$ cat src/rtl/butterfly_pipe.sv
// Three-stage radix-2 DIT butterfly: out1 = in1 + in2*w, out2 = in1 - in2*w,
// with valid/ready backpressure, half-up rounding, optional halving and saturation.
module butterfly_pipe #(
  parameter int DATA_WIDTH = 16,
  parameter int FRAC_BITS  = DATA_WIDTH / 2
) (
  input  logic                         clk,
  input  logic                         rst,
  input  logic                         in_valid,
  output logic                         in_ready,
  input  logic signed [DATA_WIDTH-1:0] in1_r,
  input  logic signed [DATA_WIDTH-1:0] in1_i,
  input  logic signed [DATA_WIDTH-1:0] in2_r,
  input  logic signed [DATA_WIDTH-1:0] in2_i,
  input  logic signed [DATA_WIDTH-1:0] w_r,
  input  logic signed [DATA_WIDTH-1:0] w_i,
  input  logic                         scale,
  output logic                         out_valid,
  input  logic                         out_ready,
  output logic signed [DATA_WIDTH-1:0] out1_r,
  output logic signed [DATA_WIDTH-1:0] out1_i,
  output logic signed [DATA_WIDTH-1:0] out2_r,
  output logic signed [DATA_WIDTH-1:0] out2_i,
  output logic                         ovf,
  input  logic                         ovf_clr
);

  localparam int W  = DATA_WIDTH;
  localparam int PW = 2 * DATA_WIDTH;
  localparam logic [PW:0] RND = (PW+1)'(1) << (FRAC_BITS - 1);

  logic adv;
  assign adv      = !out_valid || out_ready;
  assign in_ready = adv;

  // Stage 1: full-width products
  logic signed [PW-1:0] p_rr_q, p_ii_q, p_ri_q, p_ir_q;
  logic signed [W-1:0]  a1_r_q, a1_i_q;
  logic                 sc1_q, v1_q;

  always_ff @(posedge clk or posedge rst) begin
    if (rst) begin
      p_rr_q <= '0;
      p_ii_q <= '0;
      p_ri_q <= '0;
      p_ir_q <= '0;
      a1_r_q <= '0;
      a1_i_q <= '0;
      sc1_q  <= 1'b0;
      v1_q   <= 1'b0;
    end else if (adv) begin
      p_rr_q <= PW'(in2_r) * PW'(w_r);
      p_ii_q <= PW'(in2_i) * PW'(w_i);
      p_ri_q <= PW'(in2_r) * PW'(w_i);
      p_ir_q <= PW'(in2_i) * PW'(w_r);
      a1_r_q <= in1_r;
      a1_i_q <= in1_i;
      sc1_q  <= scale;
      v1_q   <= in_valid;
    end
  end

  // Stage 2: complex product, rounded half-up back to W+1 bits
  logic [PW:0]  tr_rnd, ti_rnd;
  logic [W:0]   t_r_d, t_i_d;
  logic [W:0]   t_r_q, t_i_q;
  logic signed [W-1:0] a2_r_q, a2_i_q;
  logic         sc2_q, v2_q;
  logic         unused_bits;

  always_comb begin
    tr_rnd = {p_rr_q[PW-1], p_rr_q} - {p_ii_q[PW-1], p_ii_q} + RND;
    ti_rnd = {p_ri_q[PW-1], p_ri_q} + {p_ir_q[PW-1], p_ir_q} + RND;
    // Slicing from FRAC_BITS up equals the arithmetic shift followed by truncation.
    t_r_d  = tr_rnd[FRAC_BITS+W:FRAC_BITS];
    t_i_d  = ti_rnd[FRAC_BITS+W:FRAC_BITS];
  end

  assign unused_bits = ^{tr_rnd[FRAC_BITS-1:0], tr_rnd[PW:FRAC_BITS+W+1],
                         ti_rnd[FRAC_BITS-1:0], ti_rnd[PW:FRAC_BITS+W+1]};

  always_ff @(posedge clk or posedge rst) begin
    if (rst) begin
      t_r_q  <= '0;
      t_i_q  <= '0;
      a2_r_q <= '0;
      a2_i_q <= '0;
      sc2_q  <= 1'b0;
      v2_q   <= 1'b0;
    end else if (adv) begin
      t_r_q  <= t_r_d;
      t_i_q  <= t_i_d;
      a2_r_q <= a1_r_q;
      a2_i_q <= a1_i_q;
      sc2_q  <= sc1_q;
      v2_q   <= v1_q;
    end
  end

  // Returns {clipped, value}: optional half-up halving, then saturation to W bits.
  function automatic logic [W:0] scale_sat(input logic signed [W+1:0] s, input logic sc);
    logic signed [W+1:0] v;
    v = sc ? ((s + (W+2)'(1)) >>> 1) : s;
    if (v[W+1:W-1] == '0 || v[W+1:W-1] == '1)
      scale_sat = {1'b0, v[W-1:0]};
    else
      scale_sat = {1'b1, v[W+1], {(W-1){~v[W+1]}}};
  endfunction

  // Stage 3: sums, scaling, saturation
  logic signed [W+1:0] s1r, s1i, s2r, s2i;
  logic [W:0]          f1r, f1i, f2r, f2i;
  logic                clip;

  always_comb begin
    s1r  = {{2{a2_r_q[W-1]}}, a2_r_q} + {t_r_q[W], t_r_q};
    s1i  = {{2{a2_i_q[W-1]}}, a2_i_q} + {t_i_q[W], t_i_q};
    s2r  = {{2{a2_r_q[W-1]}}, a2_r_q} - {t_r_q[W], t_r_q};
    s2i  = {{2{a2_i_q[W-1]}}, a2_i_q} - {t_i_q[W], t_i_q};
    f1r  = scale_sat(s1r, sc2_q);
    f1i  = scale_sat(s1i, sc2_q);
    f2r  = scale_sat(s2r, sc2_q);
    f2i  = scale_sat(s2i, sc2_q);
    clip = f1r[W] | f1i[W] | f2r[W] | f2i[W];
  end

  always_ff @(posedge clk or posedge rst) begin
    if (rst) begin
      out_valid <= 1'b0;
      out1_r    <= '0;
      out1_i    <= '0;
      out2_r    <= '0;
      out2_i    <= '0;
    end else if (adv) begin
      out_valid <= v2_q;
      if (v2_q) begin
        out1_r <= f1r[W-1:0];
        out1_i <= f1i[W-1:0];
        out2_r <= f2r[W-1:0];
        out2_i <= f2i[W-1:0];
      end
    end
  end

  always_ff @(posedge clk or posedge rst) begin
    if (rst)
      ovf <= 1'b0;
    else if (ovf_clr)
      ovf <= 1'b0;
    else if (adv && v2_q && clip)
      ovf <= 1'b1;
  end

endmodule
$ cat config.mk
export PLATFORM = asap7
export DESIGN_NAME = butterfly_pipe
export DESIGN_NICKNAME = d
export VERILOG_FILES = /design/src/rtl/butterfly_pipe.sv
export SDC_FILE = /design/constraint.sdc
export NUM_CORES = 2
export LEC_CHECK = 0
export BUFFER_PORTS_ARGS = -buffer_cell BUFx2_ASAP7_75t_R
export CAP_MARGIN = 20
export CORE_ASPECT_RATIO = 1.4
export CORE_UTILIZATION = 42
export CORNER = TC
export DETAILED_ROUTE_END_ITERATION = 16
export SLEW_MARGIN = 20
export SYNTH_ARGS = -nofsm -noshare
export SYNTH_HDL_FRONTEND = slang
export SYNTH_SLANG_ARGS = --single-unit
$ cat constraint.sdc
# times in ps, capacitances in fF
create_clock -name clk -period 1265 [get_ports clk]
set_input_delay 63.25 -clock clk [delete_from_list [all_inputs] [get_ports clk]]
set_output_delay 63.25 -clock clk [all_outputs]
set_load 1 [all_outputs]
$ cat asap7_excerpts/config.mk
# From asap7/config.mk (excerpt)
# The design's config.mk overrides what is set with ?=.
export DONT_USE_CELLS          = *x1p*_ASAP7* *xp*_ASAP7*
export DONT_USE_CELLS          += SDF* ICG*
export IO_PLACER_H             ?= M4
export IO_PLACER_V             ?= M5
export PLACE_DENSITY ?= 0.60
export MIN_ROUTING_LAYER       ?= M2
export MIN_CLK_ROUTING_LAYER   ?= M4
export MAX_ROUTING_LAYER       ?= M7
$ cat asap7_excerpts/tech.lef
# From asap7/lef/asap7_tech_1x_201209.lef (excerpt)
LAYER M1
  TYPE ROUTING ;
  DIRECTION VERTICAL ;
  PITCH 0.036 ;
  WIDTH 0.018 ;
END M1
LAYER M2
  TYPE ROUTING ;
  DIRECTION HORIZONTAL ;
  WIDTH 0.018 ;
  PITCH 0.045 0.036 ;
END M2
LAYER M3
  TYPE ROUTING ;
  DIRECTION VERTICAL ;
  PITCH 0.036 ;
  WIDTH 0.018 ;
END M3
LAYER M4
  TYPE ROUTING ;
  DIRECTION HORIZONTAL ;
  PITCH 0.048 ;
  WIDTH 0.024 ;
END M4
LAYER M5
  TYPE ROUTING ;
  DIRECTION VERTICAL ;
  PITCH 0.048 ;
  WIDTH 0.024 ;
END M5
LAYER M6
  TYPE ROUTING ;
  DIRECTION HORIZONTAL ;
  PITCH 0.064 ;
  WIDTH 0.032 ;
END M6
LAYER M7
  TYPE ROUTING ;
  DIRECTION VERTICAL ;
  PITCH 0.064 ;
  WIDTH 0.032 ;
  TYPE ROUTING ;
  DIRECTION VERTICAL ;
END M7
# From asap7/lef/asap7sc7p5t_28_R_1x_220121a.lef (excerpt)
SITE asap7sc7p5t
  CLASS CORE ;
  SIZE 0.054 BY 0.270 ;
END asap7sc7p5t
$ cat asap7_excerpts/setRC.tcl
# From asap7/setRC.tcl (excerpt)
# kohm/um and fF/um, for estimates until the routed wires are extracted.
set_layer_rc -layer M2 -resistance 4.62311E-02 -capacitance 1.84542E-01
set_layer_rc -layer M3 -resistance 3.63251E-02 -capacitance 1.53955E-01
set_layer_rc -layer M4 -resistance 2.03083E-02 -capacitance 1.89434E-01
set_layer_rc -layer M5 -resistance 1.93005E-02 -capacitance 1.71593E-01
set_layer_rc -layer M6 -resistance 1.18619E-02 -capacitance 1.76146E-01
set_layer_rc -layer M7 -resistance 1.25311E-02 -capacitance 1.47030E-01
set_wire_rc -signal -resistance 3.23151E-02 -capacitance 1.73323E-01
set_wire_rc -clock -resistance 5.13971E-02 -capacitance 1.44549E-01
$ cat asap7_excerpts/cells.lib
/* An excerpt, not the whole library; the values are those that the flow read. It holds, for a
   selection of cell families, the type with the most total area after synthesis. Some cells of the
   worst setup path after synthesis are included. Some of that path's arcs have their delay table,
   with only the index points near the path's slews and loads. Where several tables fit an arc's
   edges, the slowest sets its delay; tables that set no delay on this path are left out. All files
   have the units and conditions of the first. Other cells, attributes and tables are omitted. */
/* asap7/lib/NLDM/asap7sc7p5t_AO_RVT_TT_nldm_211120.lib.gz */
library (asap7sc7p5t_AO_RVT_TT_nldm_211120) {
  delay_model : table_lookup;
  capacitive_load_unit (1,ff);
  leakage_power_unit : "1pW";
  time_unit : "1ps";
  voltage_unit : "1V";
  nom_temperature : 25;
  nom_voltage : 0.7;
  operating_conditions (PVT_0P7V_25C) {
    process : 1;
    temperature : 25;
    voltage : 0.7;
  }
  lu_table_template (delay_template_7x7_x1) {
    variable_1 : input_net_transition;
    variable_2 : total_output_net_capacitance;
  }
  cell (AOI221x1_ASAP7_75t_R) {
    area : 0.20412;
    pin (Y) {
      direction : output;
      function : "(!A1 * !B1 * !C) + (!A1 * !B2 * !C) + (!A2 * !B1 * !C) + (!A2 * !B2 * !C)";
      timing () {
        related_pin : "B2";
        timing_sense : negative_unate;
        timing_type : combinational;
        when : "(A1 * !A2 * B1 * !C)";
        cell_rise (delay_template_7x7_x1) {
          index_1 ("20, 40");
          index_2 ("1.44, 2.88");
          values ( \
            "21.7238, 30.0734", \
            "26.3189, 35.1858" \
          );
        }
      }
    }
    pin (A1) {
      direction : input;
      capacitance : 0.882277;
    }
    pin (A2) {
      direction : input;
      capacitance : 0.835462;
    }
    pin (B1) {
      direction : input;
      capacitance : 0.88196;
    }
    pin (B2) {
      direction : input;
      capacitance : 0.841105;
    }
    pin (C) {
      direction : input;
      capacitance : 0.869254;
    }
  }
}
/* asap7/lib/NLDM/asap7sc7p5t_INVBUF_RVT_TT_nldm_220122.lib.gz */
library (asap7sc7p5t_INVBUF_RVT_TT_nldm_211120) {
  lu_table_template (delay_template_7x7_x1) {
    variable_1 : input_net_transition;
    variable_2 : total_output_net_capacitance;
  }
  cell (BUFx2_ASAP7_75t_R) {
    area : 0.0729;
    pin (Y) {
      direction : output;
      function : "A";
      timing () {
        related_pin : "A";
        timing_sense : positive_unate;
        timing_type : combinational;
        cell_rise (delay_template_7x7_x1) {
          index_1 ("5, 10, 20, 40");
          index_2 ("5.76, 11.52");
          values ( \
            "26.5415, 38.1179", \
            "28.3809, 39.8884", \
            "31.5351, 43.0399", \
            "37.1229, 48.6769" \
          );
        }
      }
    }
    pin (A) {
      direction : input;
      capacitance : 0.534279;
    }
  }
}
/* asap7/lib/NLDM/asap7sc7p5t_OA_RVT_TT_nldm_211120.lib.gz */
library (asap7sc7p5t_OA_RVT_TT_nldm_211120) {
  lu_table_template (delay_template_7x7_x1) {
    variable_1 : input_net_transition;
    variable_2 : total_output_net_capacitance;
  }
  cell (OA21x2_ASAP7_75t_R) {
    area : 0.10206;
    pin (Y) {
      direction : output;
      function : "(A1 * B) + (A2 * B)";
      timing () {
        related_pin : "A2";
        timing_sense : positive_unate;
        timing_type : combinational;
        cell_fall (delay_template_7x7_x1) {
          index_1 ("5, 10");
          index_2 ("1.44, 2.88");
          values ( \
            "23.7496, 27.2029", \
            "25.1128, 28.5773" \
          );
        }
      }
    }
    pin (A1) {
      direction : input;
      capacitance : 0.554684;
    }
    pin (A2) {
      direction : input;
      capacitance : 0.584891;
    }
    pin (B) {
      direction : input;
      capacitance : 0.572654;
    }
  }
}
/* asap7/lib/NLDM/asap7sc7p5t_SEQ_RVT_TT_nldm_220123.lib */
library (asap7sc7p5t_SEQ_RVT_TT_nldm_220123) {
  cell (DFFASRHQNx1_ASAP7_75t_R) {
    area : 0.37908;
    leakage_power () {
      value : 288.555;
    }
    pin (QN) {
      direction : output;
      function : "IQN";
    }
    pin (CLK) {
      direction : input;
      capacitance : 0.462899;
    }
    pin (D) {
      direction : input;
      capacitance : 0.561679;
    }
    pin (RESETN) {
      direction : input;
      capacitance : 0.73979;
    }
    pin (SETN) {
      direction : input;
      capacitance : 1.07945;
    }
    ff (IQN,IQNN) {
      clear : "!SETN";
      clocked_on : "CLK";
      next_state : "!D";
      preset : "!RESETN";
    }
  }
}
/* asap7/lib/NLDM/asap7sc7p5t_SIMPLE_RVT_TT_nldm_211120.lib.gz */
library (asap7sc7p5t_SIMPLE_RVT_TT_nldm_211120) {
  lu_table_template (delay_template_7x7_x1) {
    variable_1 : input_net_transition;
    variable_2 : total_output_net_capacitance;
  }
  cell (AND2x2_ASAP7_75t_R) {
    area : 0.08748;
    leakage_power () {
      value : 149.786;
    }
    pin (Y) {
      direction : output;
      function : "(A * B)";
    }
    pin (A) {
      direction : input;
      capacitance : 0.483326;
    }
    pin (B) {
      direction : input;
      capacitance : 0.526322;
    }
  }
  cell (AND3x1_ASAP7_75t_R) {
    area : 0.08748;
    pin (Y) {
      direction : output;
      function : "(A * B * C)";
      timing () {
        related_pin : "C";
        timing_sense : positive_unate;
        timing_type : combinational;
        cell_rise (delay_template_7x7_x1) {
          index_1 ("5, 10, 20");
          index_2 ("2.88, 5.76");
          values ( \
            "33.5195, 45.324", \
            "34.4878, 46.3021", \
            "36.2138, 48.0218" \
          );
        }
      }
    }
    pin (A) {
      direction : input;
      capacitance : 0.589755;
    }
    pin (B) {
      direction : input;
      capacitance : 0.553015;
    }
    pin (C) {
      direction : input;
      capacitance : 0.55229;
    }
  }
  cell (FAx1_ASAP7_75t_R) {
    area : 0.20412;
    leakage_power () {
      value : 212.189;
    }
    pin (CON) {
      direction : output;
      function : "(!A * !B) + (!A * !CI) + (!B * !CI)";
      timing () {
        related_pin : "A";
        timing_sense : negative_unate;
        timing_type : combinational;
        when : "(B * !CI)";
        cell_rise (delay_template_7x7_x1) {
          index_1 ("10, 20, 40");
          index_2 ("1.44, 2.88, 5.76");
          values ( \
            "26.8016, 38.1244, 60.7281", \
            "29.6903, 41.0582, 63.6835", \
            "35.0914, 46.5197, 69.115" \
          );
        }
      }
    }
    pin (SN) {
      direction : output;
      function : "(A * B * !CI) + (A * !B * CI) + (!A * B * CI) + (!A * !B * !CI)";
    }
    pin (A) {
      direction : input;
      capacitance : 1.82696;
    }
    pin (B) {
      direction : input;
      capacitance : 1.99671;
    }
    pin (CI) {
      direction : input;
      capacitance : 1.49446;
    }
  }
  cell (NAND2x1_ASAP7_75t_R) {
    area : 0.08748;
    pin (Y) {
      direction : output;
      function : "(!A) + (!B)";
      timing () {
        related_pin : "A";
        timing_sense : negative_unate;
        timing_type : combinational;
        cell_fall (delay_template_7x7_x1) {
          index_1 ("10, 20");
          index_2 ("1.44, 2.88");
          values ( \
            "10.9406, 15.108", \
            "13.1409, 17.5877" \
          );
        }
      }
    }
    pin (A) {
      direction : input;
      capacitance : 0.990183;
    }
    pin (B) {
      direction : input;
      capacitance : 0.990331;
    }
  }
  cell (XNOR2x2_ASAP7_75t_R) {
    area : 0.16038;
    leakage_power () {
      value : 236.537;
    }
    pin (Y) {
      direction : output;
      function : "(A * B) + (!A * !B)";
      timing () {
        related_pin : "A";
        timing_sense : negative_unate;
        timing_type : combinational;
        when : "!B";
        cell_fall (delay_template_7x7_x1) {
          index_1 ("10, 20");
          index_2 ("1.44, 2.88, 5.76");
          values ( \
            "35.4331, 39.0641, 44.9863", \
            "38.5392, 42.1549, 48.0828" \
          );
        }
      }
    }
    pin (A) {
      direction : input;
      capacitance : 0.972655;
    }
    pin (B) {
      direction : input;
      capacitance : 0.940348;
    }
  }
}
The excerpt's cells in the synthesized netlist
{"lib_cell": "FAx1", "n": 748, "total_area_um2": 152.682}
{"lib_cell": "DFFASRHQNx1", "n": 268, "total_area_um2": 101.593}
{"lib_cell": "AND2x2", "n": 997, "total_area_um2": 87.218}
{"lib_cell": "XNOR2x2", "n": 464, "total_area_um2": 74.416}
{"lib_cell": "NAND2x1", "n": 303, "total_area_um2": 26.506}
{"lib_cell": "BUFx2", "n": 296, "total_area_um2": 21.578}
{"lib_cell": "OA21x2", "n": 161, "total_area_um2": 16.432}
{"lib_cell": "AND3x1", "n": 149, "total_area_um2": 13.035}
{"lib_cell": "AOI221x1", "n": 4, "total_area_um2": 0.816}
{"lib_cell": "types not in the excerpt (42)", "n": 2780, "total_area_um2": 227.156}
{"lib_cell": "total", "n": 6170, "total_area_um2": 721.433}

Worst setup path after synthesis, arc by arc
OpenSTA, ideal clock, no wires.
{"block": "synth_path_start", "path_kind": "input to register", "port_arrival_ps": 63.2}
{"lib_cell": "BUFx2", "arc": "A to Y", "edge_in_out": "rise to rise", "input_transition_ps": 0.0, "output_load_fF": 5.95, "arc_delay_ps": 25.1}
{"lib_cell": "BUFx2", "arc": "A to Y", "edge_in_out": "rise to rise", "input_transition_ps": 29.7, "output_load_fF": 5.95, "arc_delay_ps": 34.6}
{"lib_cell": "BUFx2", "arc": "A to Y", "edge_in_out": "rise to rise", "input_transition_ps": 30.0, "output_load_fF": 6.06, "arc_delay_ps": 34.9}
{"lib_cell": "AND2x2", "arc": "B to Y", "edge_in_out": "rise to rise", "input_transition_ps": 30.5, "output_load_fF": 1.82, "arc_delay_ps": 27.7}
{"lib_cell": "FAx1", "arc": "A to SN", "edge_in_out": "rise to fall", "input_transition_ps": 13.9, "output_load_fF": 4.08, "arc_delay_ps": 103.6}
{"lib_cell": "XOR2x2", "arc": "A to Y", "edge_in_out": "fall to rise", "input_transition_ps": 83.7, "output_load_fF": 1.69, "arc_delay_ps": 50.9}
{"lib_cell": "AND3x1", "arc": "C to Y", "edge_in_out": "rise to rise", "input_transition_ps": 15.7, "output_load_fF": 2.96, "arc_delay_ps": 35.8}
{"lib_cell": "NOR2x1", "arc": "A to Y", "edge_in_out": "rise to fall", "input_transition_ps": 31.5, "output_load_fF": 1.83, "arc_delay_ps": 21.1}
{"lib_cell": "FAx1", "arc": "A to CON", "edge_in_out": "fall to rise", "input_transition_ps": 22.5, "output_load_fF": 2.45, "arc_delay_ps": 38.4}
{"lib_cell": "FAx1", "arc": "CON to SN", "edge_in_out": "rise to fall", "input_transition_ps": 62.4, "output_load_fF": 0.62, "arc_delay_ps": 20.6}
{"lib_cell": "INVx1", "arc": "A to Y", "edge_in_out": "fall to rise", "input_transition_ps": 25.7, "output_load_fF": 1.82, "arc_delay_ps": 18.5}
{"lib_cell": "FAx1", "arc": "A to SN", "edge_in_out": "rise to fall", "input_transition_ps": 22.4, "output_load_fF": 0.62, "arc_delay_ps": 40.8}
{"lib_cell": "[8 not listed]"}
{"lib_cell": "OA211x2", "arc": "A1 to Y", "edge_in_out": "fall to fall", "input_transition_ps": 13.5, "output_load_fF": 0.99, "arc_delay_ps": 32.5}
{"lib_cell": "OR5x1", "arc": "D to Y", "edge_in_out": "fall to fall", "input_transition_ps": 14.0, "output_load_fF": 1.26, "arc_delay_ps": 50.1}
{"lib_cell": "AOI221x1", "arc": "B2 to Y", "edge_in_out": "fall to rise", "input_transition_ps": 20.3, "output_load_fF": 2.12, "arc_delay_ps": 25.8}
{"lib_cell": "AO211x2", "arc": "B to Y", "edge_in_out": "rise to rise", "input_transition_ps": 42.4, "output_load_fF": 0.99, "arc_delay_ps": 33.8}
{"lib_cell": "NAND2x1", "arc": "A to Y", "edge_in_out": "rise to fall", "input_transition_ps": 11.5, "output_load_fF": 1.93, "arc_delay_ps": 12.7}
{"lib_cell": "MAJx2", "arc": "C to Y", "edge_in_out": "fall to fall", "input_transition_ps": 19.4, "output_load_fF": 0.96, "arc_delay_ps": 30.2}
{"lib_cell": "MAJx2", "arc": "C to Y", "edge_in_out": "fall to fall", "input_transition_ps": 11.7, "output_load_fF": 2.03, "arc_delay_ps": 30.7}
{"lib_cell": "OA211x2", "arc": "A2 to Y", "edge_in_out": "fall to fall", "input_transition_ps": 15.9, "output_load_fF": 1.00, "arc_delay_ps": 33.4}
{"lib_cell": "NOR2x1", "arc": "A to Y", "edge_in_out": "fall to rise", "input_transition_ps": 14.1, "output_load_fF": 0.57, "arc_delay_ps": 11.4}
{"lib_cell": "OA21x2", "arc": "B to Y", "edge_in_out": "rise to rise", "input_transition_ps": 11.0, "output_load_fF": 0.97, "arc_delay_ps": 22.0}
{"lib_cell": "XNOR2x2", "arc": "A to Y", "edge_in_out": "rise to fall", "input_transition_ps": 12.2, "output_load_fF": 0.58, "arc_delay_ps": 34.0}
{"lib_cell": "OA21x2", "arc": "A2 to Y", "edge_in_out": "fall to fall", "input_transition_ps": 9.1, "output_load_fF": 0.56, "arc_delay_ps": 22.8}
{"block": "synth_capture", "arrival_time_ps": 1058.8, "t_required_ps": 1256.6, "path_slack_ps": 197.8}

==> reports/qor.csv <==
stage,metric,value,unit
finish,Non-Filler Instances,6845,
grt,vias in the first global route,45750,
setup_path,Startpoint Class,input port,
synth,sequential fraction of the synthesis area,14.08,%
cts,Clock Path Buffers,3,
grt,grt total ovfl,0,
drt,WL M2,5429,um
synth,number of distinct library cells after synthesis,51,
synth,share of the synthesized area in the top cell type,21.16,%
place,# port buffers,168,
finish,"commonest non-fill, non-tap cells in the layout","INVx1, AND2x2, FAx1",
floorplan,die area,0.001890,mm2
setup_path,Worst Reg2Reg Path Length in Cells,24,
setup_path,Crit. Startpoint,w_r[1],
min_path,hold path startpoint,in1_r[14],
setup_path,Setup crit end kind,register,
timing,RSZ-0062 raised after global routing,false,
setup_path,CP most frequent cell,FAx1,
drt,DR vias/cell,6.856,
cts,TritonCTS clock tree,built,
synth,Yosys top cell by area,FAx1,
drt,drt pass-1 iters,4,
timing,Slew @ Worst Pin,380.6,ps
cts,Clock Pin Slew Worst Setup and Hold Paths,17,ps
floorplan,Starting Density,42.19,%
drt,Remaining DRCs,0,
timing,Final min period,1042,ps
timing,fin. max-slew vios,58,
synth,synth top area cells,"FAx1, DFFASRHQNx1, AND2x2",
finish,diodes inserted,0,
timing,Slew headroom,-18.94,%
drt,Final ANT Viol Nets,0,
synth,ys flop type,DFFASRHQNx1,
synth,xor/xnor share of the synthesized area,15.26,%
setup_path,worst r2r src,a2_i_q[1],
floorplan,Die Wd,37.03,um
setup_path,CP max-delay cell,FAx1,
setup_path,worst-path maximum fanout,26,
place,DP HPWL,12730,um
floorplan,# rows,181,
cts,worst skew pair latency,79,ps
cts,clock sink count,268,
job,Max Cap Viol,0,
synth,Cells after Synth,6170,
cts,CTS Root Cell,BUFx16f,
timing,Sum Neg Setup Slack,0,ps
drt,M3 Wirelength,8822,um
outcome,failing checks,slew limit,
finish,layout cell share with drive strength beyond 1,38.97,%
timing,f_max,0.9599,GHz
drt,wire length on M4,969,um
timing,final cycle utilization of the critical path,82.35,%
outcome,status,"finished, violations left",
finish,"most common cell after layout, fill and taps aside",INVx1,
synth,Post-Synthesis Cell Area,721.4,um2
floorplan,core area,0.001710,mm2
cts,TritonCTS Buffers,16,
grt,gr usage total,10.05,%
min_path,Hold Path Depth,2,
synth,largest family of logic cells by synthesized area,adder cells,
drt,DRT iter0 DRCs,1198,
synth,Adder-Cell Fraction of Synth Area,24.18,%
floorplan,die span in y,51.04,um
synth,Compound-Gate Fraction of Synth Area,11.64,%
synth,Post-synth ARST share,100.0,%
place,gpl congestion,0.5891,
timing,"Hold Violations, Final",0,
grt,first-pass GRT wire length,24380,um
floorplan,I/O pin count,169,
synth,Yosys warning total,1,
synth,Simple-Gate Fraction of Synth Area,23.37,%
cts,setup bufs post-CTS,0,
setup_path,Critical Path AT,1108,ps
cts,H-tree depth,1,
setup_path,FF-to-FF End,out2_i[4],
setup_path,Worst EP required,1331,ps
synth,number of synthesized register bits,268,
finish,Synth-to-Final Area Change,4.149,%
grt,largest net degree at the start of global routing,162,
min_path,worst min-delay path category,input port to register,
drt,routed wire length per instance,2.284,um
min_path,hold-critical path endpoint,a1_r_q[14],
timing,clock skew,8.875,ps
finish,Layout Nets,7232,
place,placed cells,6790,
drt,DR vias,46930,
cts,post_cts resized,0,
setup_path,WS Path Type,input port to register,
drt,final WL,15630,um
setup_path,Reg2Reg Setup Slack,327,ps
synth,synthesized area per cell,0.1169,um2
timing,final setup fails,0,
setup_path,CP max stage delay,121,ps
==> final cells by class <==
cell class / instances / area [um2]
fill: 9127 / 958.7
multi-input combinational: 4228 / 537.1
sequential: 268 / 101.6
inverter: 1365 / 59.89
timing repair buffer: 235 / 18.53
tap: 453 / 13.21
tie: 268 / 11.72
clock buffer: 21 / 7.684
clock inverter: 7 / 1.618
==> stage by stage <==
step / hold slack [ps] / area, um2 / setup slack [ps] / util (%)
after floorplan: 54.76 / 733.1 / 197.8 / -
after global placement: 57.13 / 739.5 / 167.2 / 43.24
after detailed placement: 57.42 / 740.1 / 154.3 / 43.28
after CTS: 0.1248 / 751.4 / 238.3 / 43.94
after global routing: 2.896 / 751.4 / 197.7 / 43.94
final: 7.872 / 751.4 / 223.2 / 43.94
==> how the worst max path moves through the flow <==
stage                     slack [ps]         end  cells after the start
after detailed placement         154  p_rr_q[24]                     29
final                            223  p_rr_q[24]                     29
after floorplan                  198  p_rr_q[24]                     31
after global placement           167  p_rr_q[24]                     29
after global routing             198  p_rr_q[24]                     29
after CTS                        238  p_rr_q[24]                     29
==> synth_stat cells, types with 13 or more instances <==
master          n
XNOR2x2       464
NAND2x1       303
OA22x2         30
DFFASRHQNx1   268
OR3x1          56
OA222x2        16
OAI21x1        33
AO32x1         20
XOR2x2        218
INVx1        1361
AO21x1        236
OR2x2          89
OR4x1          18
NOR2x1        233
AO22x1         13
FAx1          748
MAJx2         166
OA211x2        45
AND2x2        997
AOI21x1        87
OA21x2        161
NOR3x1         14
AND3x1        149
AOI22x1        28
OA31x2         13
BUFx2         296
AO221x1        24
==> routing by layer <==
metal	vias up	global-route usage, %	share of wire [%]
M2	27890	21.74	35
M4	140	1.079	6.2
M6	21	0.003281	0.019
M1	17040	-	-
M3	1825	23.56	56
M5	18	1.537	2.0
M7	-	0.4476	0.61
==> worst max-delay path: cells and delay by family <==
kind / cells / cell delay (ps)
and+or+nand+nor: 6 / 178
adders and majority gates: 10 / 445
xor gates and xnor gates: 2 / 97
AOI/OAI and AO/OA: 6 / 180
buffers and inverters: 5 / 136
==> what timing repair did <==
action | 4_1_cts | 5_1_grt
hold buffers | 27 | 0
setup endpoints to repair | 0 | 0
hold endpoints to repair | 53 | 0
==> registers in the layout, summed over array words and instances (netlist names), 16 cells and up <==
signal,cells
p_ii_q,25
p_ir_q,25
p_ri_q,25
p_rr_q,25
t_i_q,17
t_r_q,17
a1_i_q,16
a1_r_q,16
a2_i_q,16
a2_r_q,16
out1_i,16
out1_r,16
out2_i,16
out2_r,16
==> cells by family (layout without fill, tap and decap cells) <==
group           after synthesis  after routing
compound gates              737            737
xor+xnor                    686            686
fa+ha+maj                   914            914
buf+inv                    1673           1628
flops                       268            268
other cells                   1            268
simple gates               1891           1891
Power is not shown: default switching activity piles up to over one toggle a cycle in this logic, so the estimate is an artifact.
